**src/rtl/sqrt_block_engine.sv**
```systemverilog
// sqrt_block_engine: walks a RAM window and writes floor(sqrt(x)) plus remainder per word
// Ports:
//   CLK, RST        clock (rising edge), asynchronous active-low reset
//   St              start request, accepted in IDLE only
//   BaseAddr, Len   job window: first address and word count (0..2**AW)
//   RdAddr, RdData  source RAM port, data valid one cycle after address
//   WrEn, WrAddr    result RAM write strobe and address
//   WrRoot, WrRem   floor(sqrt(x)) and x - root^2
//   Busy, Done      job in progress / one-cycle completion pulse
module sqrt_block_engine #(
    parameter int DW = 8,
    parameter int AW = 4
) (
    input  logic            CLK,
    input  logic            RST,
    input  logic            St,
    input  logic [AW-1:0]   BaseAddr,
    input  logic [AW:0]     Len,
    output logic [AW-1:0]   RdAddr,
    input  logic [DW-1:0]   RdData,
    output logic            WrEn,
    output logic [AW-1:0]   WrAddr,
    output logic [DW/2-1:0] WrRoot,
    output logic [DW/2:0]   WrRem,
    output logic            Busy,
    output logic            Done
);
    localparam int HW = DW / 2;
    localparam int RW = HW + 1;
    localparam int IW = $clog2(HW + 1);
    typedef enum logic [2:0] {IDLE, FETCH, LOAD, CALC, WRITE, DONE} state_t;
    state_t        state_q, state_d;
    logic [AW-1:0] addr_q, addr_d, rd_hold_q, rd_hold_d, wr_addr_q, wr_addr_d;
    logic [AW:0]   cnt_q, cnt_d;
    logic [DW-1:0] x_q, x_d;
    logic [RW-1:0] rem_q, rem_d, rem_nx, wr_rem_q, wr_rem_d;
    logic [HW-1:0] root_q, root_d, root_nx, wr_root_q, wr_root_d;
    logic [IW-1:0] it_q, it_d;
    logic [HW+2:0] rem_sh, trial;
    logic          ge;
    // rem never exceeds 2*root, so HW+1 bits hold it; the wider shifted
    // value is only needed transiently for the compare/subtract.
    always_comb begin
        rem_sh  = {rem_q, x_q[DW-1 -: 2]};
        trial   = {1'b0, root_q, 2'b01};
        ge      = rem_sh >= trial;
        rem_nx  = ge ? RW'(rem_sh - trial) : RW'(rem_sh);
        root_nx = (root_q << 1) | HW'(ge);
    end
    // An empty job still spends its FETCH cycle (Busy high) but issues no read.
    assign RdAddr = (state_q == FETCH && cnt_q != '0) ? addr_q : rd_hold_q;
    assign WrEn   = state_q == WRITE;
    assign WrAddr = wr_addr_q;
    assign WrRoot = wr_root_q;
    assign WrRem  = wr_rem_q;
    assign Busy   = state_q != IDLE && state_q != DONE;
    assign Done   = state_q == DONE;
    always_comb begin
        state_d   = state_q;
        addr_d    = addr_q;
        cnt_d     = cnt_q;
        x_d       = x_q;
        rem_d     = rem_q;
        root_d    = root_q;
        it_d      = it_q;
        rd_hold_d = rd_hold_q;
        wr_addr_d = wr_addr_q;
        wr_root_d = wr_root_q;
        wr_rem_d  = wr_rem_q;
        case (state_q)
            IDLE: if (St) begin
                addr_d  = BaseAddr;
                cnt_d   = Len;
                state_d = FETCH;
            end
            FETCH: begin
                rd_hold_d = RdAddr;
                state_d   = cnt_q == '0 ? DONE : LOAD;
            end
            LOAD: begin
                x_d     = RdData;
                rem_d   = '0;
                root_d  = '0;
                it_d    = '0;
                state_d = CALC;
            end
            CALC: begin
                rem_d  = rem_nx;
                root_d = root_nx;
                x_d    = x_q << 2;
                it_d   = it_q + 1'b1;
                if (it_q == IW'(HW - 1)) begin
                    wr_addr_d = addr_q;
                    wr_root_d = root_nx;
                    wr_rem_d  = rem_nx;
                    state_d   = WRITE;
                end
            end
            WRITE: begin
                addr_d  = addr_q + 1'b1;
                cnt_d   = cnt_q - 1'b1;
                state_d = cnt_q == 1 ? DONE : FETCH;
            end
            default: state_d = IDLE;
        endcase
    end
    always_ff @(posedge CLK or negedge RST) begin
        if (!RST) begin
            state_q   <= IDLE;
            addr_q    <= '0;
            cnt_q     <= '0;
            x_q       <= '0;
            rem_q     <= '0;
            root_q    <= '0;
            it_q      <= '0;
            rd_hold_q <= '0;
            wr_addr_q <= '0;
            wr_root_q <= '0;
            wr_rem_q  <= '0;
        end else begin
            state_q   <= state_d;
            addr_q    <= addr_d;
            cnt_q     <= cnt_d;
            x_q       <= x_d;
            rem_q     <= rem_d;
            root_q    <= root_d;
            it_q      <= it_d;
            rd_hold_q <= rd_hold_d;
            wr_addr_q <= wr_addr_d;
            wr_root_q <= wr_root_d;
            wr_rem_q  <= wr_rem_d;
        end
    end
endmodule

```
**config.mk**
```make
export PLATFORM = asap7
export DESIGN_NAME = sqrt_block_engine
export DESIGN_NICKNAME = d
export VERILOG_FILES = /design/src/rtl/sqrt_block_engine.sv
export SDC_FILE = /design/constraint.sdc
export NUM_CORES = 1
export LEC_CHECK = 0
export BUFFER_PORTS_ARGS = -buffer_cell BUFx3_ASAP7_75t_R
export CAP_MARGIN = 20
export CORE_MARGIN = 1
export CORE_UTILIZATION = 45
export CORNER = WC
export CTS_BUF_LIST = BUFx8_ASAP7_75t_R
export CTS_CLUSTER_SIZE = 20
export DETAILED_ROUTE_END_ITERATION = 6
export GPL_TIMING_DRIVEN = 0
export MAX_ROUTING_LAYER = M5
export PLACE_DENSITY = 0.66
export SYNTH_ARGS = -nofsm -noshare
export SYNTH_HDL_FRONTEND = slang
export SYNTH_SLANG_ARGS = --single-unit
```
**constraint.sdc**
```tcl
# times in ps, capacitances in fF
create_clock -name CLK -period 1290 [get_ports CLK]
set_clock_uncertainty 20 [all_clocks]
set_input_delay 258 -clock CLK [delete_from_list [all_inputs] [get_ports CLK]]
set_output_delay 258 -clock CLK [all_outputs]
set_load 1 [all_outputs]
```
* Yosys cells after proc, flatten, opt, wreduce, memory -nomap -nowiden
Cells that the tools add are included.
** Storage, ports and cells
- Bits in registers :: 49
** Cells by class
- $add $sub $neg :: 4
- Magnitude comparators :: 1
- Equality and inequality tests :: 10
- Muxes and demuxes :: 15
- Bitwise logic cells :: 1
- Reduce and logical (&&, ||, !) cells :: 11
** Operators with widths (count)
- 5-bit one-hot mux with 2 select lines :: 2
- 4-bit one-hot mux with 2 select lines :: 2
- 8-bit one-hot mux with 2 select lines :: 1
- 3-bit one-hot mux with 5 select lines :: 1
- 3-bit 2-to-1 mux :: 4
- 5-bit 2-to-1 mux :: 2
- 3-bit by 2-bit == test with 1-bit output (second input constant) :: 3
- 4-bit 2-to-1 mux :: 2
- 7-bit by 6-bit greater-or-equal comparator with 1-bit output :: 1
- 3-bit == test (second input constant) :: 2
- 3-bit one-hot mux with 2 select lines :: 1
- 2-bit AND reduction :: 3
- 5-bit by 1-bit == test with 1-bit output (second input constant) :: 1
- 5-bit logical NOT :: 1
- 5-bit nonzero test :: 1
- 5-bit by 1-bit subtractor with 5-bit output (second input constant) :: 1
- 5-bit subtractor :: 1
- 4-bit by 1-bit adder with 4-bit output (second input constant) :: 1
- 2-bit != test (second input constant) :: 2
- 4-bit by 1-bit bitwise OR with 4-bit output :: 1
- 2-bit nonzero test :: 2
- 3-bit by 1-bit adder with 3-bit output (second input constant) :: 1
- 3-bit by 1-bit == test with 1-bit output (second input constant) :: 1
- 3-bit logical NOT :: 1
- 3 further kinds :: 4

* Longest topological paths before layout
Gate-level depths: netlist (run 1).
- Depth after elaboration :: 3
- Depth in mapped cells :: 7
- Gate-level depth less buffers :: 6

* Least setup slack after synthesis (run 1)
Ideal clock, no wire load.
- Path type :: reg2out
- From :: reg state_q[0]
- To :: out RdAddr[2]
- Arrival time :: 350.0 ps
- Data required time :: 1012.0 ps
- Setup slack :: 662.0 ps
- Stages on the path, launching flop included :: 6
- Buffers on the path :: 1
- Cells stage by stage :: DFFASRHQNx1 > INVx1 > AND4x1 > BUFx2 > NAND2x1 > OA21x2
** Between the ends
- Longest elaborated chain between the ends :: 3
** Ends and longest elaborated chain
- start, declared :: line 32 : state_t state_q, state_d;
- start signal, assigned :: line 121 : state_q <= state_d;
- 3-bit by 1-bit == test with 1-bit output :: line 51 : assign RdAddr = (state_q == FETCH && cnt_q != '0) ? addr_q : rd_hold_q;
- 1-bit logical AND :: line 51
- 4-bit 2-to-1 mux :: line 51
- end, declared :: line 19 : output logic [AW-1:0] RdAddr,
Every way passes these cells.

* Final worst setup path (run 1)
Ends and elaborated chain as after synthesis.

==> impl_metrics.csv, run 1 <==
group,metric,value,unit
worst_hold_path,hold_path_class,"reg2reg",
sta,setup_slack,513.3,ps
cts,clkTransAtPathRegs,27,ps
pwr,ir_drop,0.0006645,V
sta,worst_slew_pin_slew,233.5,ps
pwr,switching_power,0.00003091,W
detailed_routing,drtIter0Drc,102,
sta,hold_viol,0,
detailed_routing,vias_per_cell,6.252,
synthesis,ys_warn_count,1,
floorplan,coreArea,86.26,um^2
pwr,power_switching_share,0.3334,
cts,clock_tree.root_cell,"BUFx8",
synthesis,avgSynthCellArea,0.1442,um^2
cts,htreeDepth,2,
pwr,power_frac_seq,0.402,
detailed_routing,vias,2757,
synthesis,synth_area,40.10,um^2
floorplan,initial_utilization,0.4648,
cts,post-cts-setup-buffers,0,
synthesis,async_flop_share,1.000,
grt,grt_pass1_vias,2592,
floorplan,fp.dieW,11.44,um
synthesis,ys_seq_area_frac,0.4633,
grt,grt_pass1_wl,1201,um
place,pre_cts_ws,590.4,ps
place,routabilityCongestion,0.5906,
place,dpl_cell_area,47.59,um^2
detailed_routing,firstDrtPassIters,4,
floorplan,die-area,130.9,um^2
final_layout,most-common-layout-cells,"DFFASRHQNx1 (49), TIEHIx1 (49), BUFx3 (45)",
cts,cts_sinks,49,
sta,tns,0,ps
detailed_routing,drc_errors,0,
floorplan,num_rows,34,
sta,rsz0062_at_grt,"false",
synthesis,synth_cells,278,
sta,fin_crit,776.7,ps
sta,setup_viol,0,
floorplan,pin_count,40,
cts,cts_made_buffers,5,
grt,overflow,0,
setup_path,start_kind,"flop",
setup_path,crit_required,1012,ps
cts,clock_latency,70,ps
final_layout,finish.instance_area,48.67,um^2
setup_path,path_class,"reg2out",
detailed_routing,wire_per_inst,1.603,um
final_layout,nNetsFinal,393,
cts,cts-hold-fix-buffers,0,
final_layout,n_antenna_cell,0,
pwr,power_density,1905,mW/mm^2
pwr,p_clk_frac,0.246,
pwr,p_leak,539.4,nW
detailed_routing,ant_nets,0,
synthesis,synth_seq_cells,49,
place,dp_hpwl,528,um
place,dp.cells,433,
cts,cts_resized,0,
setup_path,cp.arrival,499,ps
cts,cts_tree,"done",
pwr,intPower,0.00006126,W
grt,track_usage,0.08898,
detailed_routing,wirelength,707,um
sta,period_share,0.6021,
setup_path,cp_max_fo,10,
final_layout,synthToLayoutAreaGrowth,21.38,%
outcome,status,"finished clean",
final_layout,drive_gt1_frac,0.3324,
place,io_buffers,39,
setup_path,critPathCaptureType,"primary output",
sta,max-slew-margin-rel,0.2703,
synthesis,synth.distinct_cells,38,
pwr,p_comb_frac,0.352,
floorplan,die_h,11.44,um
cts,cts_buffer_depth,2,
sta,maxSlewViolCount,0,
synthesis,synthFlopType,"DFFASRHQNx1",
run,drv_cap,0,
grt,grt_max_degree,50,
sta,max_freq,1287,MHz
final_layout,final_cells,441,
==> state kept, by name, summed over array words and instances (netlist names) <==
register	count
WrRoot	4
addr_q	4
WrRem	5
root_q	4
rd_hold_q	4
state_q	3
cnt_q	5
it_q	3
rem_q	5
x_q	8
WrAddr	4
==> synthesized netlist by cell type (5+ instances only) <==
| cell type | n | share of area |
|---|---|---|
| DFFASRHQNx1 | 49 | 0.46 |
| INVx1 | 38 | 0.041 |
| NAND2x1 | 28 | 0.061 |
| OA21x2 | 23 | 0.059 |
| OR3x1 | 14 | 0.031 |
| AO21x1 | 13 | 0.028 |
| AND3x1 | 10 | 0.022 |
| BUFx2 | 10 | 0.018 |
| AND2x2 | 9 | 0.020 |
| AOI21x1 | 9 | 0.026 |
| OA211x2 | 9 | 0.026 |
| NOR2x1 | 8 | 0.017 |
| OAI21x1 | 8 | 0.023 |
| OAI22x1 | 7 | 0.025 |
| BUFx3 | 6 | 0.013 |
| AO32x1 | 5 | 0.015 |
==> final cells by class <==
| cell class | instances | area (um^2) |
|---|---|---|
| Buffer | 17 | 1.400 |
| Clock buffer | 5 | 0.8748 |
| Clock inverter | 3 | 0.2041 |
| Fill cell | 498 | 37.59 |
| Inverter | 40 | 1.808 |
| Multi-Input combinational cell | 171 | 18.27 |
| Sequential cell | 49 | 18.57 |
| Tap cell | 68 | 1.983 |
| Tie cell | 49 | 2.143 |
| Timing Repair Buffer | 39 | 3.412 |
==> power by group through the flow <==
stage / Combinational [W] / Sequential, W / Clock, W
final: 0.0000326 / 0.0000373 / 0.0000228
after global routing: 0.0000347 / 0.0000376 / 0.0000241
after CTS: 0.0000329 / 0.0000373 / 0.0000231
after detailed placement: 0.0000328 / 0.0000380 / 0
after global placement: 0.0000326 / 0.0000379 / 0
after floorplan: 0.0000256 / 0.0000376 / 0
==> through the flow <==
stage / hold WS (ps) / total power [W] / utilization
finish: 62.33 / 0.00009271 / 0.5642
detailed placement: 62.68 / 0.00007079 / 0.5517
global placement: 61.66 / 0.00007050 / 0.5517
floorplan: 59.15 / 0.00006318 / -
CTS: 63.04 / 0.00009334 / 0.5642
global route: 65.58 / 0.00009633 / 0.5642
==> path summary, 6_finish.rpt <==
path,start,to,slack (ps),cells past startpoint
worst max-delay path,state_q[0],RdAddr[2],513,6
worst min-delay path,x_q[4],x_q[4],62,1
worst max register to register,x_q[7],WrRem[1],774,6
worst min register to register,x_q[4],x_q[4],62,1
max in group asynchronous,RST,rem_q[0],988,1
min in group asynchronous,RST,cnt_q[3],201,1
==> cell families after synthesis <==
family          count (synthesis)  share of synthesized area
xor+xnor                        6                    0.02436
simple gates                   79                     0.1807
flops                          49                     0.4633
buf+inv                        57                    0.08000
fa+ha+maj                       3                    0.01164
compound gates                 83                     0.2389
other cells                     1                   0.001091
==> worst max-delay path, cell delays in order (launching register included) <==
cell and delay, ps:
DFFASRHQNx1 126, INVx1 70, AND4x1 86, BUFx2 64, NAND2x1 24, OA21x2 30
BUFx3 27
==> per-layer routing <==
metal	share of wire	wire length [um]	up-vias	track usage
M7	0	0	-	-
M6	0	0	0	-
M5	0.031	22	0	0.02052
M4	0.054	38	27	0.01773
M3	0.49	348	97	0.1314
M2	0.42	298	1563	0.1652
M1	-	-	1070	-
(Power assumes the default switching activity.)
==> run 2: changes to the inputs <==
--- a/config.mk
+++ b/config.mk
@@ -15,7 +15,7 @@
 export DETAILED_ROUTE_END_ITERATION = 6
 export GPL_TIMING_DRIVEN = 0
 export MAX_ROUTING_LAYER = M5
-export PLACE_DENSITY = 0.66
+export PLACE_DENSITY = 0.69
 export SYNTH_ARGS = -nofsm -noshare
 export SYNTH_HDL_FRONTEND = slang
 export SYNTH_SLANG_ARGS = --single-unit
==> constraint.sdc (replaced) <==
# times in ps, capacitances in fF
create_clock -name CLK -period 623 [get_ports CLK]
set_clock_uncertainty 20 [all_clocks]
set_input_delay 124.6 -clock CLK [delete_from_list [all_inputs] [get_ports CLK]]
set_output_delay 124.6 -clock CLK [all_outputs]
set_load 1 [all_outputs]
==> run 2 against run 1 <==
Effect of this change: via count grew 0.76%; utilization up 0.29 points; first-iteration DRC count down 5.9%; largest power group unchanged; highest routed layer unchanged.
==> impl_metrics.csv, run 2 (synthesis gave the netlist of run 1 again) <==
group,metric,value,unit
cts,clock_latency,70,ps
detailed_routing,vias_per_cell,6.285,
floorplan,num_rows,34,
setup_path,cp_max_fo,10,
worst_hold_path,min_to,"x_q[4]",
final_layout,drive_gt1_frac,0.3396,
sta,fin_crit,601.7,ps
detailed_routing,wl_m3,343,um
run,drv_cap,0,
pwr,p_leak,545.6,nW
detailed_routing,vias,2778,
pwr,p_total,0.0001958,W
setup_path,rr_endpoint,"WrRem[1]",
cts,cts-hold-fix-buffers,0,
sta,period_share,0.9658,
floorplan,fp.dieW,11.44,um
sta,maxSlewViolCount,0,
detailed_routing,wirelength,716,um
final_layout,seq_area,18.57,um^2
place,routabilityCongestion,0.5895,
detailed_routing,drt-m2-wl,299,um
worst_hold_path,holdPathStages,1,
final_layout,synthToLayoutAreaGrowth,22.00,%
grt,grt_pass1_wl,1239,um
sta,max-slew-margin-rel,0.2968,
setup_path,cp_slowest_stage_delay,111,ps
sta,worst_slew_pin_slew,225.0,ps
place,io_buffers,39,
cts,htreeDepth,2,
setup_path,r2r-start,"x_q[7]",
final_layout,most-common-layout-cells,"DFFASRHQNx1 (49), TIEHIx1 (49), BUFx3 (46)",
floorplan,coreArea,86.26,um^2
detailed_routing,firstDrtPassIters,2,
grt,grt_pass1_vias,2746,
detailed_routing,wl_m4,48,um
detailed_routing,drc_errors,0,
setup_path,reg2reg_slack,101,ps
setup_path,worstRegToRegCells,6,
setup_path,crit_chain,"AND4x1 > NAND2x1 > AND4x2 > BUFx3 > NAND2x1 > OA21x2 > BUFx3",
final_layout,multiInputGateArea,18.28,um^2
place,dp_hpwl,537.4,um
floorplan,pin_count,40,
floorplan,die-area,130.9,um^2
floorplan,die_h,11.44,um
final_layout,fill_cells,478,
detailed_routing,ant_nets,0,
cts,cts_buffer_depth,2,
cts,cts_tree,"done",
final_layout,largest_reg_flops,8,
detailed_routing,wire_per_inst,1.620,um
final_layout,n_antenna_cell,0,
cts,cts_sinks,49,
setup_path,path_class,"reg2out",
detailed_routing,routed.top_layer,"M5",
grt,track_usage,0.09129,
final_layout,largest_register,"x_q",
setup_path,crit_required,478,ps
sta,setup_viol,0,
sta,rsz0062_at_grt,"false",
outcome,status,"finished clean",
cts,cts_made_buffers,5,
sta,hold_viol,0,
sta,tns,0,ps
cts,clock_tree.root_cell,"BUFx8",
pwr,ir_drop,0.001470,V
setup_path,critPathCaptureType,"primary output",
worst_hold_path,hold_path_class,"reg2reg",
pwr,power_density,4003,mW/mm^2
sta,max_freq,1662,MHz
floorplan,initial_utilization,0.4648,
setup_path,cp.arrival,457,ps
worst_hold_path,min_from,"x_q[4]",
cts,clkTransAtPathRegs,26,ps
detailed_routing,drtIter0Drc,96,
setup_path,start_kind,"flop",
grt,grt_max_degree,50,
grt,overflow,0,
final_layout,nNetsFinal,394,
setup_path,cp_slowest_cell,"DFFASRHQNx1",
## run 2: repair_timing
| item | in CTS | in global routing |
|---|---|---|
| resized for setup | 2 | 1 |
| setup buffers | 0 | 1 |
| endpoints found under the setup margin | 4 | 1 |
## run 2: stage by stage
step,hold slack [ps],utilization,setup slack (ps),instances,area (um^2)
after global placement,62.25,0.5517,58.59,433,47.59
after floorplan,59.15,-,128.4,326,42.19
final,61.65,0.5671,21.32,442,48.92
after detailed placement,62.68,0.5517,61.01,433,47.59
after global routing,64.13,0.5671,9.474,442,48.92
after CTS,62.50,0.5661,4.841,441,48.83
## run 2: worst max-delay path, delay by kind of cell (launching register included)
kind,cells,cell delay [ps]
buf+inv,2,75
flops,1,111
compound gates,1,30
simple gates,4,170
## run 2: where the power goes
group / leakage [nW] / total [W] / internal [W] / switching [W]
clock: 22.3 / 0.0000515 / 0.0000268 / 0.0000246
combinational: 404 / 0.0000673 / 0.0000336 / 0.0000333
sequential: 120 / 0.0000770 / 0.0000705 / 0.00000646
## run 2: routing by layer
metal / vias up / GRT usage
M5: 0 / 0.02425
M7: - / -
M6: 0 / -
M2: 1541 / 0.1682
M1: 1073 / -
M3: 131 / 0.1363
M4: 33 / 0.01473
## run 2: worst max path at each step
stage	from	endpoint	slack, ps	cells past startpoint
finish	cnt_q[1]	RdAddr[2]	21	7
global route	cnt_q[1]	RdAddr[2]	9	7
CTS	cnt_q[3]	RdAddr[2]	5	7
detailed placement	state_q[0]	RdAddr[2]	61	6
global placement	state_q[0]	RdAddr[2]	59	6
floorplan	state_q[0]	RdAddr[2]	128	5
## run 2: area by class of cell
class | count | area share
sequential | 49 | 0.3797
multi-input combinational | 171 | 0.3738
clock inverter | 2 | 0.003279
timing repair buffer | 40 | 0.07124
tap | 68 | 0.04054
tie | 49 | 0.04382
inverter | 40 | 0.03726
clock buffer | 6 | 0.02146
buffer | 17 | 0.02891
==> run 3: changes to the inputs <==
--- a/config.mk
+++ b/config.mk
@@ -5,6 +5,7 @@
 export SDC_FILE = /design/constraint.sdc
 export NUM_CORES = 1
 export LEC_CHECK = 0
+export ABC_AREA = 1
 export BUFFER_PORTS_ARGS = -buffer_cell BUFx3_ASAP7_75t_R
 export CAP_MARGIN = 20
 export CORE_MARGIN = 1
==> run 3 against run 2 <==
Effect of this change: maximum frequency barely moved; final area decreased by 0.48%; non-clock buffer count down 6; clock power decreased by 1%; critical path depth is 2 higher; critical path type unchanged; largest cell class unchanged; largest power group is now combinational cells.
==> impl_metrics.csv, run 3 <==
group,metric,value,unit
setup_path,rr_endpoint,"rem_q[0]",
outcome,status,"finished clean",
synthesis,yosys.area.top_type,"DFFASRHQNx1",
grt,grt_pass1_vias,2559,
floorplan,num_rows,34,
pwr,p_total,0.0004535,W
sta,max-slew-margin-rel,0.2801,
floorplan,fp.dieW,11.40,um
detailed_routing,vias_per_cell,5.957,
setup_path,path_class,"reg2out",
detailed_routing,drc_errors,0,
final_layout,most-common-layout-cells,"INVx1 (55), DFFASRHQNx1 (49), TIEHIx1 (49)",
sta,period_share,0.9653,
synthesis,synth_common_cells,"INVx1 (55), DFFASRHQNx1 (49), NOR2x1 (30)",
setup_path,cp.arrival,457,ps
floorplan,die_h,11.40,um
setup_path,crit_required,478,ps
place,io_buffers,39,
synthesis,synth_area,39.76,um^2
floorplan,pin_count,40,
pwr,power_density,9315,mW/mm^2
synthesis,avgSynthCellArea,0.1420,um^2
sta,hold_viol,0,
worst_hold_path,holdPathStages,2,
place,dp_hpwl,509.9,um
floorplan,die-area,129.9,um^2
cts,cts_tree,"done",
final_layout,largest_register,"x_q",
synthesis,ys_top_cells_by_area,"DFFASRHQNx1 (47%), NOR2x1 (6.6%), INVx1 (6.1%)",
synthesis,netlist.area_leader.share,0.4672,
final_layout,fill_cells,477,
final_layout,drive_gt1_frac,0.2302,
worst_hold_path,hold_path_class,"in2reg",
grt,grt_max_degree,50,
synthesis,ys_warn_count,1,
synthesis,synthFlopType,"DFFASRHQNx1",
floorplan,coreArea,85.76,um^2
floorplan,initial_utilization,0.4636,
setup_path,reg2reg_slack,128,ps
sta,fin_crit,601.4,ps
setup_path,cp-endpoint,"RdAddr[1]",
pwr,ir_drop,0.002232,V
synthesis,synth_cells,280,
synthesis,synth.most_common_cell,"INVx1",
detailed_routing,wire_per_inst,1.504,um
setup_path,r2r-start,"x_q[7]",
place,routabilityCongestion,0.5668,
detailed_routing,ant_nets,0,
setup_path,cp_max_fo,10,
cts,clkTransAtPathRegs,26,ps
final_layout,largest_reg_flops,8,
cts,cts_made_buffers,5,
setup_path,critPathCaptureType,"primary output",
run,drv_cap,0,
final_layout,final_common_cell,"INVx1",
cts,cts_sinks,49,
synthesis,synth_seq_cells,49,
synthesis,synth.distinct_cells,35,
synthesis,async_flop_share,1.000,
final_layout,nNetsFinal,398,
sta,worst_slew_pin_slew,230.4,ps
detailed_routing,firstDrtPassIters,3,
detailed_routing,vias,2657,
sta,max_freq,1663,MHz
setup_path,crit_path_start,"state_q[0]",
final_layout,fin_util,0.5677,
detailed_routing,wirelength,671,um
grt,overflow,0,
cts,clock_tree.root_cell,"BUFx8",
sta,maxSlewViolCount,0,
detailed_routing,drtIter0Drc,109,
cts,htreeDepth,2,
cts,cts_buffer_depth,2,
synthesis,ys_seq_area_frac,0.4672,
pwr,p_leak,443.9,nW
setup_path,start_kind,"flop",
sta,setup_viol,0,
setup_path,worstRegToRegCells,9,
final_layout,synthToLayoutAreaGrowth,22.44,%
grt,track_usage,0.08948,
final_layout,n_antenna_cell,0,
grt,grt_pass1_wl,1139,um
cts,clock_latency,69,ps
-- run 3: report_power, final --
part	switching, W	leakage [nW]	internal, W
clock	0.0000242	22.3	0.0000268
sequential	0.0000242	112	0.000119
combinational	0.000139	309	0.000120
total	0.000187	444	0.000266
-- run 3: what timing repair did --
item	CTS	global route
setup buffers	0	3
gates resized for setup	0	0
endpoints found under the setup margin	0	1
hold buffers	0	0
-- run 3: how the worst min path moves through the flow --
stage	slack [ps]	from	end
6_report	61	RdData[0]	x_q[0]
3_3_place_gp	67	rd_hold_q[2]	rd_hold_q[2]
4_1_cts	60	RdData[0]	x_q[0]
3_5_place_dp	68	rd_hold_q[2]	rd_hold_q[2]
2_1_floorplan	64	rd_hold_q[2]	rd_hold_q[2]
5_1_grt	60	RdData[1]	x_q[1]
-- run 3: per-stage QoR --
stage / instances / TNS (ps) / area, um^2 / hold WS, ps / setup slack, ps
after CTS: 443 / 0 / 48.46 / 59.66 / 9.536
after global routing: 446 / -0.3799 / 48.68 / 59.69 / -0.3799
after detailed placement: 435 / 0 / 47.25 / 68.32 / 89.73
after floorplan: 328 / 0 / 41.86 / 64.48 / 136.8
final: 446 / 0 / 48.68 / 61.14 / 21.60
after global placement: 435 / 0 / 47.25 / 67.04 / 90.94
-- run 3: cells by family (layout without fill, tap and decap cells) --
family | after synthesis | in the layout | share of synthesized area
compound gates | 87 | 87 | 0.2490
simple gates | 68 | 68 | 0.1628
buf+inv | 68 | 118 | 0.09058
flops | 49 | 49 | 0.4672
xor+xnor | 6 | 6 | 0.02420
fa+ha+maj | 1 | 1 | 0.005134
other cells | 1 | 49 | 0.001100
-- run 3: worst max-delay path: stages, from the launching register on --
cell	delay, ps
DFFASRHQNx1	106
INVx1	40
NAND2x1	28
NOR2x1	30
INVx1	31
NOR2x2	28
BUFx6f	39
NOR2x1	20
AO21x1	35
BUFx3	27
-- run 3: layer usage --
layer,track usage,wire (um)
M7,-,0
M3,0.1363,325
M6,-,0
M2,0.1582,270
M5,0.02318,27
M4,0.01852,48
-- run 3: area by class of cell --
class / count / area, um^2 / share of cell area
plain buffers: 9 / 0.9040 / 0.01857
tie cells: 49 / 2.143 / 0.04403
well taps: 68 / 1.983 / 0.04073
inverters: 59 / 2.697 / 0.05541
clock inverters: 2 / 0.1604 / 0.003294
clock buffers: 6 / 1.050 / 0.02156
flip-flops and latches: 49 / 18.57 / 0.3816
repair buffers: 42 / 3.630 / 0.07457
multi-input cells: 162 / 17.54 / 0.3603
